`config.mk`:
```
export PLATFORM = ihp-sg13g2
export DESIGN_NAME = tile_dispatcher
export DESIGN_NICKNAME = d
export VERILOG_FILES = /design/src/rtl/tile_dispatcher.sv
export SDC_FILE = /design/constraint.sdc
export NUM_CORES = 1
export LEC_CHECK = 0
export BUFFER_PORTS_ARGS = -buffer_cell sg13g2_buf_2
export CELL_PAD_IN_SITES_DETAIL_PLACEMENT = 1
export CELL_PAD_IN_SITES_GLOBAL_PLACEMENT = 2
export CORE_MARGIN = 20
export CORE_UTILIZATION = 33
export DETAILED_ROUTE_END_ITERATION = 10
export PLACE_DENSITY_LB_ADDON = 0.08
export RECOVER_POWER = 25
export SETUP_SLACK_MARGIN = 0.02
export SLEW_MARGIN = 20
export SYNTH_ARGS = -nofsm -noshare
export SYNTH_HDL_FRONTEND = slang
export SYNTH_SLANG_ARGS = --single-unit
export TNS_END_PERCENT = 100
```
`constraint.sdc`:
```
create_clock -name clk -period 1.15 [get_ports clk]
set_clock_uncertainty 0.05 [all_clocks]
set_input_delay 0.0575 -clock clk [delete_from_list [all_inputs] [get_ports clk]]
set_output_delay 0.0575 -clock clk [all_outputs]
set_load 0.005 [all_outputs]
```
`src/rtl/tile_dispatcher.sv`:
```
// tile_dispatcher: splits a raster-order IMG_W x IMG_H image into four quadrant tile streams.
// Optional feature macro TILE_SOF_CHECK_EN: a mid-frame sof restarts the frame and pulses err_sof.
module tile_dispatcher #(
   parameter int IMG_W = 64,
   parameter int IMG_H = 64,
   parameter int PIX_W = 8
) (
   input  logic             clk,
   input  logic             reset,
   input  logic             in_valid,
   output logic             in_ready,
   input  logic [PIX_W-1:0] in_pixel,
   input  logic             in_sof,
   input  logic [3:0]       tile_full,
   output logic [3:0]       tile_wr_en,
   output logic [PIX_W-1:0] tile_data,
   output logic [3:0]       pe_start,
   output logic             frame_done,
`ifdef TILE_SOF_CHECK_EN
   output logic             err_sof,
`endif
   output logic             busy
);

   localparam int CW = $clog2(IMG_W);
   localparam int RW = $clog2(IMG_H);

   typedef enum logic [1:0] {IDLE, RUN, DONE} state_t;

   state_t           r_state;
   logic [CW-1:0]    r_col;
   logic [RW-1:0]    r_row;
   logic [3:0]       r_wr_en;
   logic [3:0]       r_pe_start;
   logic [PIX_W-1:0] r_data;
   logic             r_frame_done;
`ifdef TILE_SOF_CHECK_EN
   logic             r_err_sof;
`endif

   logic [1:0]       w_q;
   logic [3:0]       w_q_onehot;
   logic             w_ready;
   logic             w_xfer;
   logic             w_last_col;
   logic             w_last_row;

   // Quadrant is just the top bit of each counter since both dimensions are powers of two.
   assign w_q        = {r_row[RW-1], r_col[CW-1]};
   assign w_q_onehot = 4'b0001 << w_q;
   assign w_last_col = &r_col;
   assign w_last_row = &r_row;

   always_comb begin
      w_ready = 1'b0;
      case (r_state)
         IDLE:    w_ready = 1'b1;
         RUN:     w_ready = ~tile_full[w_q];
         default: w_ready = 1'b0;
      endcase
   end

   assign in_ready = reset & w_ready;
   assign w_xfer   = in_valid & in_ready;

   always_ff @(posedge clk) begin
      if (!reset) begin
         r_state      <= IDLE;
         r_col        <= '0;
         r_row        <= '0;
         r_wr_en      <= '0;
         r_pe_start   <= '0;
         r_data       <= '0;
         r_frame_done <= 1'b0;
`ifdef TILE_SOF_CHECK_EN
         r_err_sof    <= 1'b0;
`endif
      end else begin
         r_wr_en      <= '0;
         r_frame_done <= 1'b0;
`ifdef TILE_SOF_CHECK_EN
         r_err_sof    <= 1'b0;
`endif
         case (r_state)
            IDLE: begin
               if (w_xfer && in_sof) begin
                  r_wr_en    <= 4'b0001;
                  r_data     <= in_pixel;
                  r_col      <= CW'(1);
                  r_row      <= '0;
                  r_pe_start <= '0;
                  r_state    <= RUN;
               end
            end
            RUN: begin
               // Bit 0 comes back one cycle after sof so the PEs see a clean start edge.
               r_pe_start <= r_pe_start | 4'b0001 | (w_xfer ? w_q_onehot : 4'b0000);
               if (w_xfer) begin
                  r_wr_en <= w_q_onehot;
                  r_data  <= in_pixel;
                  r_col   <= r_col + 1'b1;
                  if (w_last_col) begin
                     r_row <= r_row + 1'b1;
                     if (w_last_row) begin
                        r_state <= DONE;
                     end
                  end
`ifdef TILE_SOF_CHECK_EN
                  if (in_sof) begin
                     r_wr_en    <= 4'b0001;
                     r_col      <= CW'(1);
                     r_row      <= '0;
                     r_pe_start <= '0;
                     r_err_sof  <= 1'b1;
                     r_state    <= RUN;
                  end
`endif
               end
            end
            DONE: begin
               r_frame_done <= 1'b1;
               r_state      <= IDLE;
            end
            default: r_state <= IDLE;
         endcase
      end
   end

   assign tile_wr_en = r_wr_en;
   assign tile_data  = r_data;
   assign pe_start   = r_pe_start;
   assign frame_done = r_frame_done;
   assign busy       = (r_state != IDLE);
`ifdef TILE_SOF_CHECK_EN
   assign err_sof    = r_err_sof;
`endif

endmodule

```
== Word level (Yosys, flattened, before mapping) ==
Index checks and enable logic that the tools add are counted.
W data, S select, Z words.

* Reduce and logical (&&, ||, !) cells: 10
* $lt $le $gt $ge: 1
* Multiplexer cells: 24
* Equality and inequality tests: 6
* Shift operators: 1
* Bitwise logic cells: 4
* Add/sub/neg operators: 2

{| class="wikitable"
|+ Operators with widths
! kind !! count
|-
| $mux W6 || 5
|-
| $pmux W6 S2 || 2
|-
| $mux W8 || 2
|-
| $pmux W4 S2 || 2
|-
| $pmux W8 S2 || 1
|-
| $add A6 B1 Y6 const B || 2
|-
| $reduce_and A6 Y1 || 2
|-
| $mux W2 || 4
|-
| $mux W4 || 2
|-
| $ne A2 B2 Y1 const B || 4
|-
| $reduce_and A4 Y1 || 2
|-
| $or A4 B4 Y4 || 1
|-
| $pmux W2 S2 || 1
|-
| $reduce_bool A2 Y1 || 2
|-
| $shl A1 B2 Y4 const A || 1
|-
| $lt A2 B3 Y1 const B || 1
|-
| $mux W1 || 3
|-
| $reduce_and A3 Y1 || 1
|-
| $and A1 B1 Y1 || 2
|-
| $bmux W1 S2 || 1
|-
| $eq A2 B1 Y1 const B || 1
|-
| $eq A2 B2 Y1 const B || 1
|-
| $logic_not A2 Y1 || 1
|-
| $pmux W1 S2 || 1
|-
| other kinds (3) || 3
|}

* Output and inout bits: 19
* Input bits: 16
* Word-level logic and storage cells: 55
* Register bits after elaboration: 31

== Depth between registers and ports, before layout ==
Gate-level depths: netlist of the first run.

* Depth in word-level cells: 9
* Depth in mapped cells: 7
* Gate-level depth less buffers: 5

== Worst setup path before layout of the first run ==
OpenSTA, ideal clock, no wires.

* Path type: register -> register
* From: reg r_col[5]
* To: reg r_data[0] (netlist: tile_data[0])
* Setup time: 0.117 ns
* Stages on the path, launching flop included: 8
* Path slack: -0.035 ns
* Clock period less this slack: 1.185 ns
* Arrival: 1.018 ns
* Data required time: 0.983 ns
* Path buffers: 2
* Cells stage by stage: dfrbpq_1 buf_8 mux2_1 a22oi_1 nand2_2 buf_8 mux2_1 and2_1

* Longest elaborated chain between the ends: 9
* Elaborated cells on any way between the ends: 10
* Those cells by class: eq/ne: 2; mux: 3; bitwise: 3; reduce/logical: 2

{| class="wikitable"
|+ RTL lines
! what !! line !! text
|-
| start, declared || 31 || <nowiki>logic [CW-1:0] r_col;</nowiki>
|-
| start signal, assigned || 101 || <nowiki>r_col <= r_col + 1'b1;</nowiki>
|-
| $bmux W1 S2 (*) || 58 || <nowiki>RUN: w_ready = ~tile_full[w_q];</nowiki>
|-
| $mux W1 (implied by the code) (*) || 58 ||
|-
| $not A1 Y1 (*) || 58 ||
|-
| $pmux W1 S2 (*) || 56 || <nowiki>case (r_state)</nowiki>
|-
| $and A1 B1 Y1 (*) || 63 || <nowiki>assign in_ready = reset & w_ready;</nowiki>
|-
| $and A1 B1 Y1 (*) || 64 || <nowiki>assign w_xfer = in_valid & in_ready;</nowiki>
|-
| $logic_and A1 B1 Y1 || 86 || <nowiki>if (w_xfer && in_sof) begin</nowiki>
|-
| $ne A2 B2 Y1 (no source line) || - ||
|-
| $reduce_and A3 Y1 (no source line) (*) || - ||
|-
| end signal, assigned || 88 || <nowiki>r_data <= in_pixel;</nowiki>
|-
| end signal, assigned || 100 || <nowiki>r_data <= in_pixel;</nowiki>
|-
| end, declared || 35 || <nowiki>logic [PIX_W-1:0] r_data;</nowiki>
|}

Mark *: on every way between the ends. The rest lies on a longest branch, timed or not. The select of a mux whose other input is x is not followed.
A chain may end at the register's enable or synchronous reset.

== Worst setup path after layout of the first run ==
* From: reg r_col[5]
* To: reg r_row[0]

* Longest elaborated chain between the ends: 9
* Elaborated cells on any way between the ends: 12
* Those cells by class: eq/ne: 3; mux: 3; bitwise: 3; reduce/logical: 3

{| class="wikitable"
|+ RTL lines
! what !! line !! text
|-
| $bmux W1 S2 || 58 ||
|-
| $mux W1 (implied by the code) || 58 ||
|-
| $not A1 Y1 || 58 ||
|-
| $pmux W1 S2 || 56 ||
|-
| $and A1 B1 Y1 || 63 ||
|-
| $and A1 B1 Y1 || 64 ||
|-
| $logic_and A1 B1 Y1 || 86 ||
|-
| $ne A2 B2 Y1 (no source line) || - ||
|-
| $reduce_and A4 Y1 (no source line) (*) || - ||
|-
| end signal, assigned || 103 || <nowiki>r_row <= r_row + 1'b1;</nowiki>
|-
| end, declared || 32 || <nowiki>logic [RW-1:0] r_row;</nowiki>
|}

Marks and branches as above.

==> results by group, run 1 <==
Status
  – Run status: finished, violations left
  – Failing checks: setup timing

Final layout
  – Fill count: 576
  – Fin cells: 266
  – Final Core Density: 47.60%
  – Synthesis-to-layout area growth: 34.57%
  – Nets: 283
  – Share of post-route cells with drive strength above 1: 25.56%
  – Antenna diodes: 0
  – Finished Cell Area: 3814 um2

Power and ir drop
  – Seq pwr share: 68.1%
  – Clock Power Share: 25.4%
  – Net switching power: 345.7 uW
  – Pwr Density: 571.2 nW/um2
  – Pint: 1832 uW
  – Share of power burned in combinational logic: 6.4%
  – Sw frac: 15.87%
  – P_leak: 0.2523 uW
  – VDD IR-drop max: 3.228 mV

Clock tree
  – Clock root cell: buf_4
  – CTS buffer count: 9
  – Buffer depth of the longest clock path: 2
  – Clk slew on worst S/H paths: 0.04 ns
  – CTS Hold Bufs: 0
  – CTS tree: built
  – # H-tree levels: 3
  – Worst-skew pair later-pin latency: 0.22 ns
  – Clock sink count: 31

Setup path
  – CP cell instances: mux2_2, a22oi_1, buf_2, buf_2, and3_2, nand3b_1, a21oi_1
  – Critical Path Source Type: flip-flop
  – Crit path max fanout: 5
  – CP Data Arrival Time: 1.23 ns
  – WS Path Type: flip-flop to flip-flop
  – CP required: 1.20 ns
  – CP endpoint kind: flip-flop
  – CP peak stage delay: 0.20 ns
  – Critical path's slowest cell: dfrbpq_2
  – Cell repeated most along the worst path: buf_2

Timing
  – Tcrit/Tclk final: 102.7%
  – Fin. Hold Viols: 0
  – # setup viols final: 14
  – RSZ-0062 raised after global routing: true
  – Fin crit period: 1.181 ns
  – Final worst slack: -0.03053 ns
  – Max-fanout violation count: 0
  – Slew @ Worst Pin: 0.2257 ns
  – Max-slew headroom: 91.00%
  – Pins Over Slew Limit: 0
  – Max Fclk: 847.1 MHz

Place
  – Hpwl dp: 5050 um
  – Dpl ws: -0.1044 ns
  – DP Area: 3534 um2
  – Placed instance count: 250
  – Final GP Congestion: 0.4993
  – Port bufs: 34

Floorplan
  – CORE AREA: 8012 um2
  – Tap Cells: 0
  – Die Y: 132.7 um
  – # IOs: 35
  – Row cnt: 23
  – Starting Density: 35.37%
  – Die Area: 17,600 um2
  – Die W: 132.7 um

Min path
  – Worst min path class: input pin to flip-flop

Drt
  – Total wire length: 6480 um
  – DRC violations left: 0
  – Via count: 1,422
  – Iteration-0 DRC Markers: 73
  – Antenna-violating nets left: 0
  – Wire length per cell: 24.36 um
  – Vias per std cell: 5.346
  – Drt pass-1 iters: 4

GRT
  – First-pass GRT wire length: 10,060 um
  – Tot GR Track Use: 5.303%
  – Vias in the first global route: 1,562
  – Largest net degree at the start of global routing: 9
  – GRT Residual Overflow: 0
  – Antenna violations before repair: 0

Synthesis
  – Synth cell types: 27
  – Syn avg cell area: 17.82 um2
  – Largest family of logic cells by synthesized area: simple AND/OR/NAND/NOR gates
  – Ys Warns: 1
  – Compound-Gate Fraction of Synth Area: 10.69%
  – Xor/xnor cell area share of the yosys netlist: 0%
  – Post-synthesis mux area share: 7.106%
  – Sequential share of the synthesized area: 53.59%
  – Synthesized area: 2834 um2
  – Cells after Synth: 159
  – Synthesis-stage register bit count: 31
  – Simple-gate portion of the synthesized area: 23.56%

Flow run
  – Number of max-cap violations: 0
[repair_timing]
action | 4_1_cts | 5_1_grt
pin swaps | 4 | 7
resized for setup | 9 | 17
setup endpoints to repair | 23 | 29
setup buffers | 1 | 5
[cells in the mapped netlist]
master     n  share of area, %
a22oi_1    1              0.38
nor4_1     1              0.38
nor2_1     9               2.3
buf_2      2              0.64
buf_8      2               1.7
nand2_2    1              0.38
dfrbpq_1  31                54
buf_4      1              0.51
nand3_1    9               2.9
nor3_1     6               1.9
or2_1      1              0.32
nand2b_1   1              0.32
and2_1    13               4.2
and3_1     5               2.2
tiehi      1              0.26
nand2_1    7               1.8
nand3b_1   7               3.1
a21oi_1   15               4.8
o21ai_1   13               4.2
nor2b_1    4               1.3
nand4_1    5               1.9
mux2_2     1              0.70
inv_1      5              0.96
or4_1      1              0.51
mux2_1    10               6.4
a21o_1     3               1.3
buf_1      4               1.0
[worst paths after layout]
check               from     endpoint  slack (ns)  cells after the start
max             r_col[5]     r_row[0]       -0.03                      7
min             in_valid   r_state[0]        0.04                      3
min reg2reg  pe_start[0]  pe_start[0]        0.26                      2
max reg2reg     r_col[5]     r_row[0]       -0.03                      7
[registers in the layout, summed over array words and instances, names as in the netlist]
| register | cells |
|---|---|
| r_row | 6 |
| r_col | 6 |
| tile_wr_en | 4 |
| frame_done | 1 |
| tile_data | 8 |
| pe_start | 4 |
| r_state | 2 |
[routing by layer]
layer,track usage (%),wire length [um]
Metal2,13.72,3808
Metal3,8.085,2636
Metal4,0.1339,35
Metal5,0,0
[kinds of logic (layout without fill, tap and decap cells)]
logic type | count (synthesis) | after routing
flops | 31 | 31
mux | 11 | 11
simple gates | 70 | 70
buf+inv | 14 | 91
compound gates | 32 | 32
other cells | 1 | 31
[placed cells by master, fill, tap and decap left out, drive strengths merged, types with 6 or more instances in the layout]
cell and count:
tiehi 31, mux2 11, a21oi 15, nand3b 7
dfrbpq 31, buf 85, nor2 9, o21ai 13
nor3 6, nand3 9, inv 6, nand2 8
and2 13
[cell type report]
class | count | area (um2) | share of cell area, %
inverters | 5 | 27.22 | 0.7136
clock buffers | 9 | 130.6 | 3.425
clock inverters | 1 | 5.443 | 0.1427
flip-flops and latches | 31 | 1520 | 39.87
tie cells | 31 | 225.0 | 5.899
multi-input cells | 113 | 1245 | 32.64
repair buffers | 76 | 660.4 | 17.32
[power groups by stage]
stage / Sequential (uW) / Clock [uW] / Combinational [uW]
final: 1480 / 554 / 140
after global routing: 1480 / 623 / 157
after CTS: 1480 / 573 / 136
after detailed placement: 1500 / 0 / 132
after global placement: 1500 / 0 / 129
after floorplan: 1500 / 0 / 73.0
[per-stage QoR]
stage	TNS (ns)	total power (uW)	hold WS, ns
detailed placement	-1.416	1633	0.2306
global route	-1.941	2263	0.02493
floorplan	-0.2500	1574	0.1485
global placement	-0.1516	1629	0.2319
finish	-0.2395	2178	0.03778
CTS	-0.1673	2193	0.02349
[worst max-delay path: cells and delay by family (launching register included)]
family	cells	cell delay [ns]
buffers and inverters	2	0.21
AND/OR/NAND/NOR	2	0.25
flip-flops	1	0.20
multiplexers	1	0.18
AO/OA/AOI/OAI	2	0.16
No activity file was read; power rests on OpenSTA's default activity.
==> inputs of run 2 (changes only) <==
PLACE_DENSITY = 0.76   (was default)
PLACE_DENSITY_LB_ADDON = default   (was 0.08)
==> run 2 against run 1 <==
  * The flow still finishes with violations (setup timing)
  * Final area down 1.6%
  * Register-to-register slack barely moved
  * Flip-flop and latch count unchanged
  * Wire length rose by 2.1%
  * First-iteration DRC count is 38% higher
  * Via count grew 0.21%
  * Clock-buffer cell count stayed put
  * Non-clock buffer count is 3 lower
  * Combinational power about the same
  * Global-route usage increased by 0.15 points
  * Critical endpoint is now tile_data[2]
==> results by group, run 2 (same netlist as run 1, synthesis figures left out) <==
Final layout
  – Share of post-route cells with drive strength above 1: 23.95% (was 25.56%)
  – Final Core Density: 46.85% (was 47.60%)
  – Max reg flops: 8 (unchanged)
  – Synthesis-to-layout area growth: 32.46% (was 34.57%)
  – Finished Cell Area: 3754 um2 (was 3814 um2)
  – Antenna diodes: 0 (unchanged)
  – Nets: 280 (was 283)
  – Most common cell after layout, fill and taps aside: buf_2 (unchanged)
  – Fin cells: 263 (was 266)
  – Most frequent cells in the layout: 36 x buf_2, 35 x buf_1, 31 x tiehi (was 38 x buf_2, 35 x buf_1, 31 x tiehi)

Place
  – Port bufs: 34 (unchanged)
  – Final GP Congestion: 0.4948 (was 0.4993)
  – Placed instance count: 251 (was 250)
  – Hpwl dp: 5213 um (was 5050 um)
  – Dpl ws: -0.09012 ns (was -0.1044 ns)
  – DP Area: 3536 um2 (was 3534 um2)

Drt
  – Iteration-0 DRC Markers: 101 (was 73)
  – Via count: 1,425 (was 1,422)
  – Drt pass-1 iters: 4 (unchanged)
  – Wire length per cell: 25.14 um (was 24.36 um)
  – Total wire length: 6613 um (was 6480 um)
  – DRC violations left: 0 (unchanged)
  – Vias per std cell: 5.418 (was 5.346)
  – Antenna-violating nets left: 0 (unchanged)

Clock tree
  – Buffer depth of the longest clock path: 2 (unchanged)
  – CTS tree: built (unchanged)
  – Clk slew on worst S/H paths: 0.04 ns (about the same)
  – CTS buffer count: 9 (unchanged)
  – CTS Hold Bufs: 0 (unchanged)
  – Worst-skew pair later-pin latency: 0.22 ns (about the same)
  – # H-tree levels: 3 (unchanged)
  – Clock sink count: 31 (unchanged)
  – Clock root cell: buf_4 (unchanged)

Power and ir drop
  – P_leak: 0.2581 uW (was 0.2523 uW)
  – Seq pwr share: 68.6% (was 68.1%)
  – VDD IR-drop max: 5.467 mV (was 3.228 mV)
  – Clock Power Share: 24.8% (was 25.4%)
  – Pwr Density: 576.4 nW/um2 (was 571.2 nW/um2)
  – Net switching power: 330.9 uW (was 345.7 uW)
  – Pint: 1833 uW (was 1832 uW)
  – Share of power burned in combinational logic: 6.5% (was 6.4%)
  – Sw frac: 15.29% (was 15.87%)

Floorplan
  – Die Y: 132.7 um (unchanged)
  – CORE AREA: 8012 um2 (unchanged)
  – Tap Cells: 0 (unchanged)
  – Die W: 132.7 um (unchanged)
  – # IOs: 35 (unchanged)
  – Die Area: 17,600 um2 (unchanged)
  – Starting Density: 35.37% (unchanged)
  – Row cnt: 23 (unchanged)

Setup path
  – CP Data Arrival Time: 1.23 ns (about the same)
  – RR Endpoint: tile_data[2] (was r_row[0])
  – Worst Setup EP: tile_data[2] (was r_row[0])
  – Worst Reg2Reg Path Length in Cells: 7 (unchanged)
  – Crit path max fanout: 8 (was 5)
  – WS Path Type: flip-flop to flip-flop (unchanged)
  – Worst r2r src: r_state[1] (was r_col[5])
  – CP endpoint kind: flip-flop (unchanged)
  – CP startpoint: r_state[1] (was r_col[5])
  – Critical Path Source Type: flip-flop (unchanged)
  – CP required: 1.20 ns (about the same)
  – R2r setup slk: -0.03 ns (about the same)

Timing
  – Max-slew headroom: 92.39% (was 91.00%)
  – Tcrit/Tclk final: 102.7% (about the same)
  – Final worst slack: -0.03096 ns (was -0.03053 ns)
  – Pins Over Slew Limit: 0 (unchanged)
  – Fin crit period: 1.181 ns (about the same)
  – Max Fclk: 846.8 MHz (was 847.1 MHz)
  – Slew @ Worst Pin: 0.1907 ns (was 0.2257 ns)
  – Max-fanout violation count: 0 (unchanged)
  – Worst hold slack: 0.05301 ns (was 0.03778 ns)
  – # setup viols final: 18 (was 14)
  – Fin. Hold Viols: 0 (unchanged)
  – RSZ-0062 raised after global routing: true (unchanged)

Flow run
  – Number of max-cap violations: 0 (unchanged)

GRT
  – Tot GR Track Use: 5.453% (was 5.303%)
  – GRT Residual Overflow: 0 (unchanged)
  – First-pass GRT wire length: 10,350 um (was 10,060 um)
  – Antenna violations before repair: 0 (unchanged)
  – Largest net degree at the start of global routing: 9 (unchanged)
  – Vias in the first global route: 1,546 (was 1,562)

Min path
  – Worst min path class: input pin to flip-flop (unchanged)
  – Hold path start: in_pixel[4] (was in_valid)

Status
  – Run status: finished, violations left (unchanged)
  – Failing checks: setup timing (unchanged)
==> run 2: cell count changes in the layout (fill, tap and decap cells not counted) <==
cell | before | now
buf_2 | 38 | 36
nor2_1 | 6 | 8
nor2_2 | 3 | 1
nor3_1 | 1 | 3
nor3_2 | 5 | 3
and2_1 | 12 | 11
and2_2 | 1 | 2
buf_8 | 2 | 1
dfrbpq_1 | 30 | 29
dfrbpq_2 | 1 | 2
==> run 2: what timing repair did <==
action,CTS,global route
pin swaps,11,8
hold endpoints to repair,0,0
cloned,0,0
resized for setup,11,9
endpoints found under the setup margin,27,28
setup buffers,2,2
==> run 2: worst min path at each step <==
stage | to | slack [ns] | cells past startpoint
after floorplan | r_state[0] | 0.15 | 2
after global placement | tile_wr_en[0] | 0.23 | 1
after detailed placement | tile_wr_en[0] | 0.23 | 1
after CTS | tile_data[4] | 0.04 | 3
after global routing | tile_data[4] | 0.04 | 3
final | tile_data[4] | 0.05 | 3
==> run 2: final cells by class <==
cell class	instances	area, um2
Clock buffer	9	130.6
Clock inverter	1	5.443
Fill cell	564	4258
Inverter	5	27.22
Multi-Input combinational cell	113	1225
Sequential cell	31	1522
Tie cell	31	225.0
Timing Repair Buffer	73	618.7
==> run 2: worst max-delay path: stages (launching register included) <==
cell and delay, ns:
dfrbpq_2 0.19, nand3b_1 0.15, buf_2 0.13, a21oi_2 0.09, nand2_2 0.11, buf_8 0.12, mux2_1 0.14, and2_1 0.09
==> run 2: power groups by stage <==
| stage | clock network (uW) | logic [uW] | registers, uW |
|---|---|---|---|
| global route | 609 | 159 | 1480 |
| global placement | 0 | 129 | 1500 |
| finish | 537 | 142 | 1480 |
| floorplan | 0 | 73.0 | 1500 |
| detailed placement | 0 | 133 | 1500 |
| CTS | 563 | 138 | 1480 |
==> run 2: per-layer routing <==
| layer | up-vias | global-route usage [%] | wire length [um] |
|---|---|---|---|
| Metal1 | 764 | - | - |
| Metal2 | 641 | 14.44 | 3735 |
| Metal3 | 20 | 8.165 | 2795 |
| Metal4 | 0 | 0 | 82 |
| Metal5 | - | 0 | 0 |
==> run 2: through the flow <==
step	setup TNS, ns	power, uW
after global routing	-2.071	2251
after detailed placement	-0.9844	1633
after CTS	-0.3906	2185
after global placement	-0.05685	1629
after floorplan	-0.2500	1574
final	-0.3408	2164
==> inputs of run 3 (changes only) <==
CORE_UTILIZATION = 36   (was 33)
PLACE_DENSITY = 0.79   (was 0.76)
clock period = 1.1 ns   (was 1.15 ns; I/O delays follow)
==> run 3 against run 2 <==
  * Sequential share of layout area decreased by 0.55 points
  * Non-clock buffer count is 2 higher
  * Clock-buffer cell count unchanged
  * Sequential power rose by 5%
  * The run still ends with setup timing unresolved
  * Critical endpoint is now r_row[3]
  * Maximum frequency down 0.59%
  * Highest routed layer unchanged
  * Global-route usage grew 0.096 points
==> results by group, run 3 (same netlist as run 1, synthesis figures left out) <==
GRT
  – Largest net degree at the start of global routing: 9 (unchanged)
  – Grt Metal4 use: 0% (unchanged)
  – Grt peak-use layer: Metal2 (unchanged)
  – GRT Metal3 Usage: 8.132% (was 8.165%)
  – Metal2 Use GR: 14.90% (was 14.44%)
  – Tot GR Track Use: 5.549% (was 5.453%)
  – GRT Residual Overflow: 0 (unchanged)
  – Antenna violations before repair: 0 (unchanged)
  – Vias in the first global route: 1,540 (was 1,546)
  – First-pass GRT wire length: 9856 um (was 10,350 um)

Place
  – Placed instance count: 249 (was 251)
  – Port bufs: 34 (unchanged)
  – Final GP Congestion: 0.4531 (was 0.4948)
  – Dpl ws: -0.1224 ns (was -0.09012 ns)
  – Hpwl dp: 5045 um (was 5213 um)

Timing
  – # setup viols final: 21 (was 18)
  – Max-slew headroom: 91.03% (was 92.39%)
  – Tcrit/Tclk final: 108.0% (was 102.7%)
  – Max-fanout violation count: 0 (unchanged)
  – Final worst slack: -0.08795 ns (was -0.03096 ns)
  – Max Fclk: 841.8 MHz (was 846.8 MHz)
  – Pins Over Slew Limit: 0 (unchanged)
  – Fin. Hold Viols: 0 (unchanged)
  – Slew @ Worst Pin: 0.2250 ns (was 0.1907 ns)
  – Fin crit period: 1.188 ns (was 1.181 ns)
  – RSZ-0062 raised after global routing: true (unchanged)
  – Worst hold slack: 0.04783 ns (was 0.05301 ns)

Setup path
  – Largest delay share family, worst path: simple AND/OR/NAND/NOR gates (unchanged)
  – CP endpoint kind: flip-flop (unchanged)
  – CP peak stage delay: 0.20 ns (was 0.19 ns)
  – CP cell instances: mux2_1, a22oi_1, buf_2, buf_1, and2_2, nand3b_1, a21oi_1 (was nand3b_1, buf_2, a21oi_2, nand2_2, buf_8, mux2_1, and2_1)
  – CP required: 1.14 ns (was 1.20 ns)
  – Critical Path Source Type: flip-flop (unchanged)
  – Critical path's slowest cell: dfrbpq_2 (unchanged)
  – CP bufs+invs: 2 (unchanged)
  – CP Data Arrival Time: 1.23 ns (about the same)
  – WS Path Type: flip-flop to flip-flop (unchanged)
  – Crit path max fanout: 6 (was 8)

Power and ir drop
  – P_leak: 0.2114 uW (was 0.2581 uW)
  – Pwr Density: 596.3 nW/um2 (was 576.4 nW/um2)
  – VDD IR-drop max: 4.550 mV (was 5.467 mV)

Final layout
  – Fill count: 524 (was 564)
  – Antenna diodes: 0 (unchanged)
  – Synthesis-to-layout area growth: 34.44% (was 32.46%)
  – Most frequent cells in the layout: 36 x buf_1, 35 x buf_2, 31 x tiehi (was 36 x buf_2, 35 x buf_1, 31 x tiehi)
  – Seq. cell area: 1524 um2 (was 1522 um2)
  – Most common cell after layout, fill and taps aside: buf_1 (was buf_2)
  – Area occupied by multi-input gates: 1232 um2 (was 1225 um2)
  – Max reg flops: 8 (unchanged)
  – Nets: 282 (was 280)
  – Share of post-route cells with drive strength above 1: 23.77% (was 23.95%)
  – Fin cells: 265 (was 263)

Clock tree
  – Clk slew on worst S/H paths: 0.04 ns (about the same)
  – # H-tree levels: 3 (unchanged)
  – Clock sink count: 31 (unchanged)
  – Buffer depth of the longest clock path: 2 (unchanged)
  – Worst-skew pair later-pin latency: 0.22 ns (about the same)
  – CTS tree: built (unchanged)
  – CTS buffer count: 9 (unchanged)
  – Clock root cell: buf_4 (unchanged)

Drt
  – Antenna-violating nets left: 0 (unchanged)
  – Wire length per cell: 23.87 um (was 25.14 um)
  – Vias per std cell: 5.328 (was 5.418)
  – Total wire length: 6326 um (was 6613 um)
  – DRC violations left: 0 (unchanged)
  – Drt pass-1 iters: 4 (unchanged)
  – Via count: 1,412 (was 1,425)
  – Iteration-0 DRC Markers: 117 (was 101)

Floorplan
  – CORE AREA: 7345 um2 (was 8012 um2)
  – Die Area: 16,570 um2 (was 17,600 um2)
  – Tap Cells: 0 (unchanged)
  – Die W: 128.7 um (was 132.7 um)
  – Starting Density: 38.59% (was 35.37%)
  – # IOs: 35 (unchanged)
  – Die Y: 128.7 um (was 132.7 um)
  – Row cnt: 22 (was 23)

Min path
  – Worst min path class: input pin to flip-flop (unchanged)

Flow run
  – Number of max-cap violations: 0 (unchanged)

Status
  – Failing checks: setup timing (unchanged)
  – Run status: finished, violations left (unchanged)
==> run 3: changes by cell type in the layout (fill, tap and decap cells not counted), sizes merged <==
cell and change:
dlygate4sd3 +1, buf +1
==> run 3: through the flow <==
stage / TNS (ns) / utilization [%] / cell area, um2 / power (uW)
floorplan: -1.077 / - / 3055 / 1646
global placement: -0.5300 / 48.17 / 3538 / 1702
detailed placement: -1.306 / 48.17 / 3538 / 1708
CTS: -1.423 / 51.41 / 3776 / 2290
global route: -3.075 / 51.88 / 3810 / 2359
finish: -1.436 / 51.88 / 3810 / 2272
==> run 3: area by class of cell <==
type / count / share of cell area, %
Sequential cell: 31 / 40.00
Timing Repair Buffer: 75 / 17.48
Clock inverter: 1 / 0.1429
Clock buffer: 9 / 3.429
Inverter: 5 / 0.7143
Tie cell: 31 / 5.905
Multi-Input combinational cell: 113 / 32.33
==> run 3: what timing repair did <==
action / 4_1_cts / 5_1_grt
hold endpoints to repair: 1 / 0
setup endpoints to repair: 26 / 28
setup buffers: 5 / 1
pin swaps: 5 / 3
resized for setup: 10 / 10
hold buffers: 1 / 0
==> run 3: where the power goes <==
part | internal (uW) | total (uW) | switching [uW]
registers | 1550 | 1550 | 6.58
clock network | 301 | 566 | 265
logic | 74.1 | 152 | 78.3
==> run 3: path summary, 6_finish.rpt <==
| check | start | end | slack (ns) | cells past startpoint |
|---|---|---|---|---|
| hold / removal | in_pixel[3] | tile_data[3] | 0.05 | 3 |
| setup / recovery | r_col[5] | r_row[3] | -0.09 | 7 |
| hold reg to reg | pe_start[3] | pe_start[3] | 0.26 | 1 |
| setup reg to reg | r_col[5] | r_row[3] | -0.09 | 7 |
==> run 3: per-layer routing <==
layer	share of wire, %	wire length [um]
Metal5	0	0
Metal4	2.1	135
Metal3	41	2587
Metal2	57	3604
==> run 3: worst register-to-register path, stage by stage, from the launching register on <==
cell and delay (ns):
dfrbpq_2 0.20, mux2_1 0.17, a22oi_1 0.11, buf_2 0.13, buf_1 0.08, and2_2 0.14
nand3b_1 0.11, a21oi_1 0.07
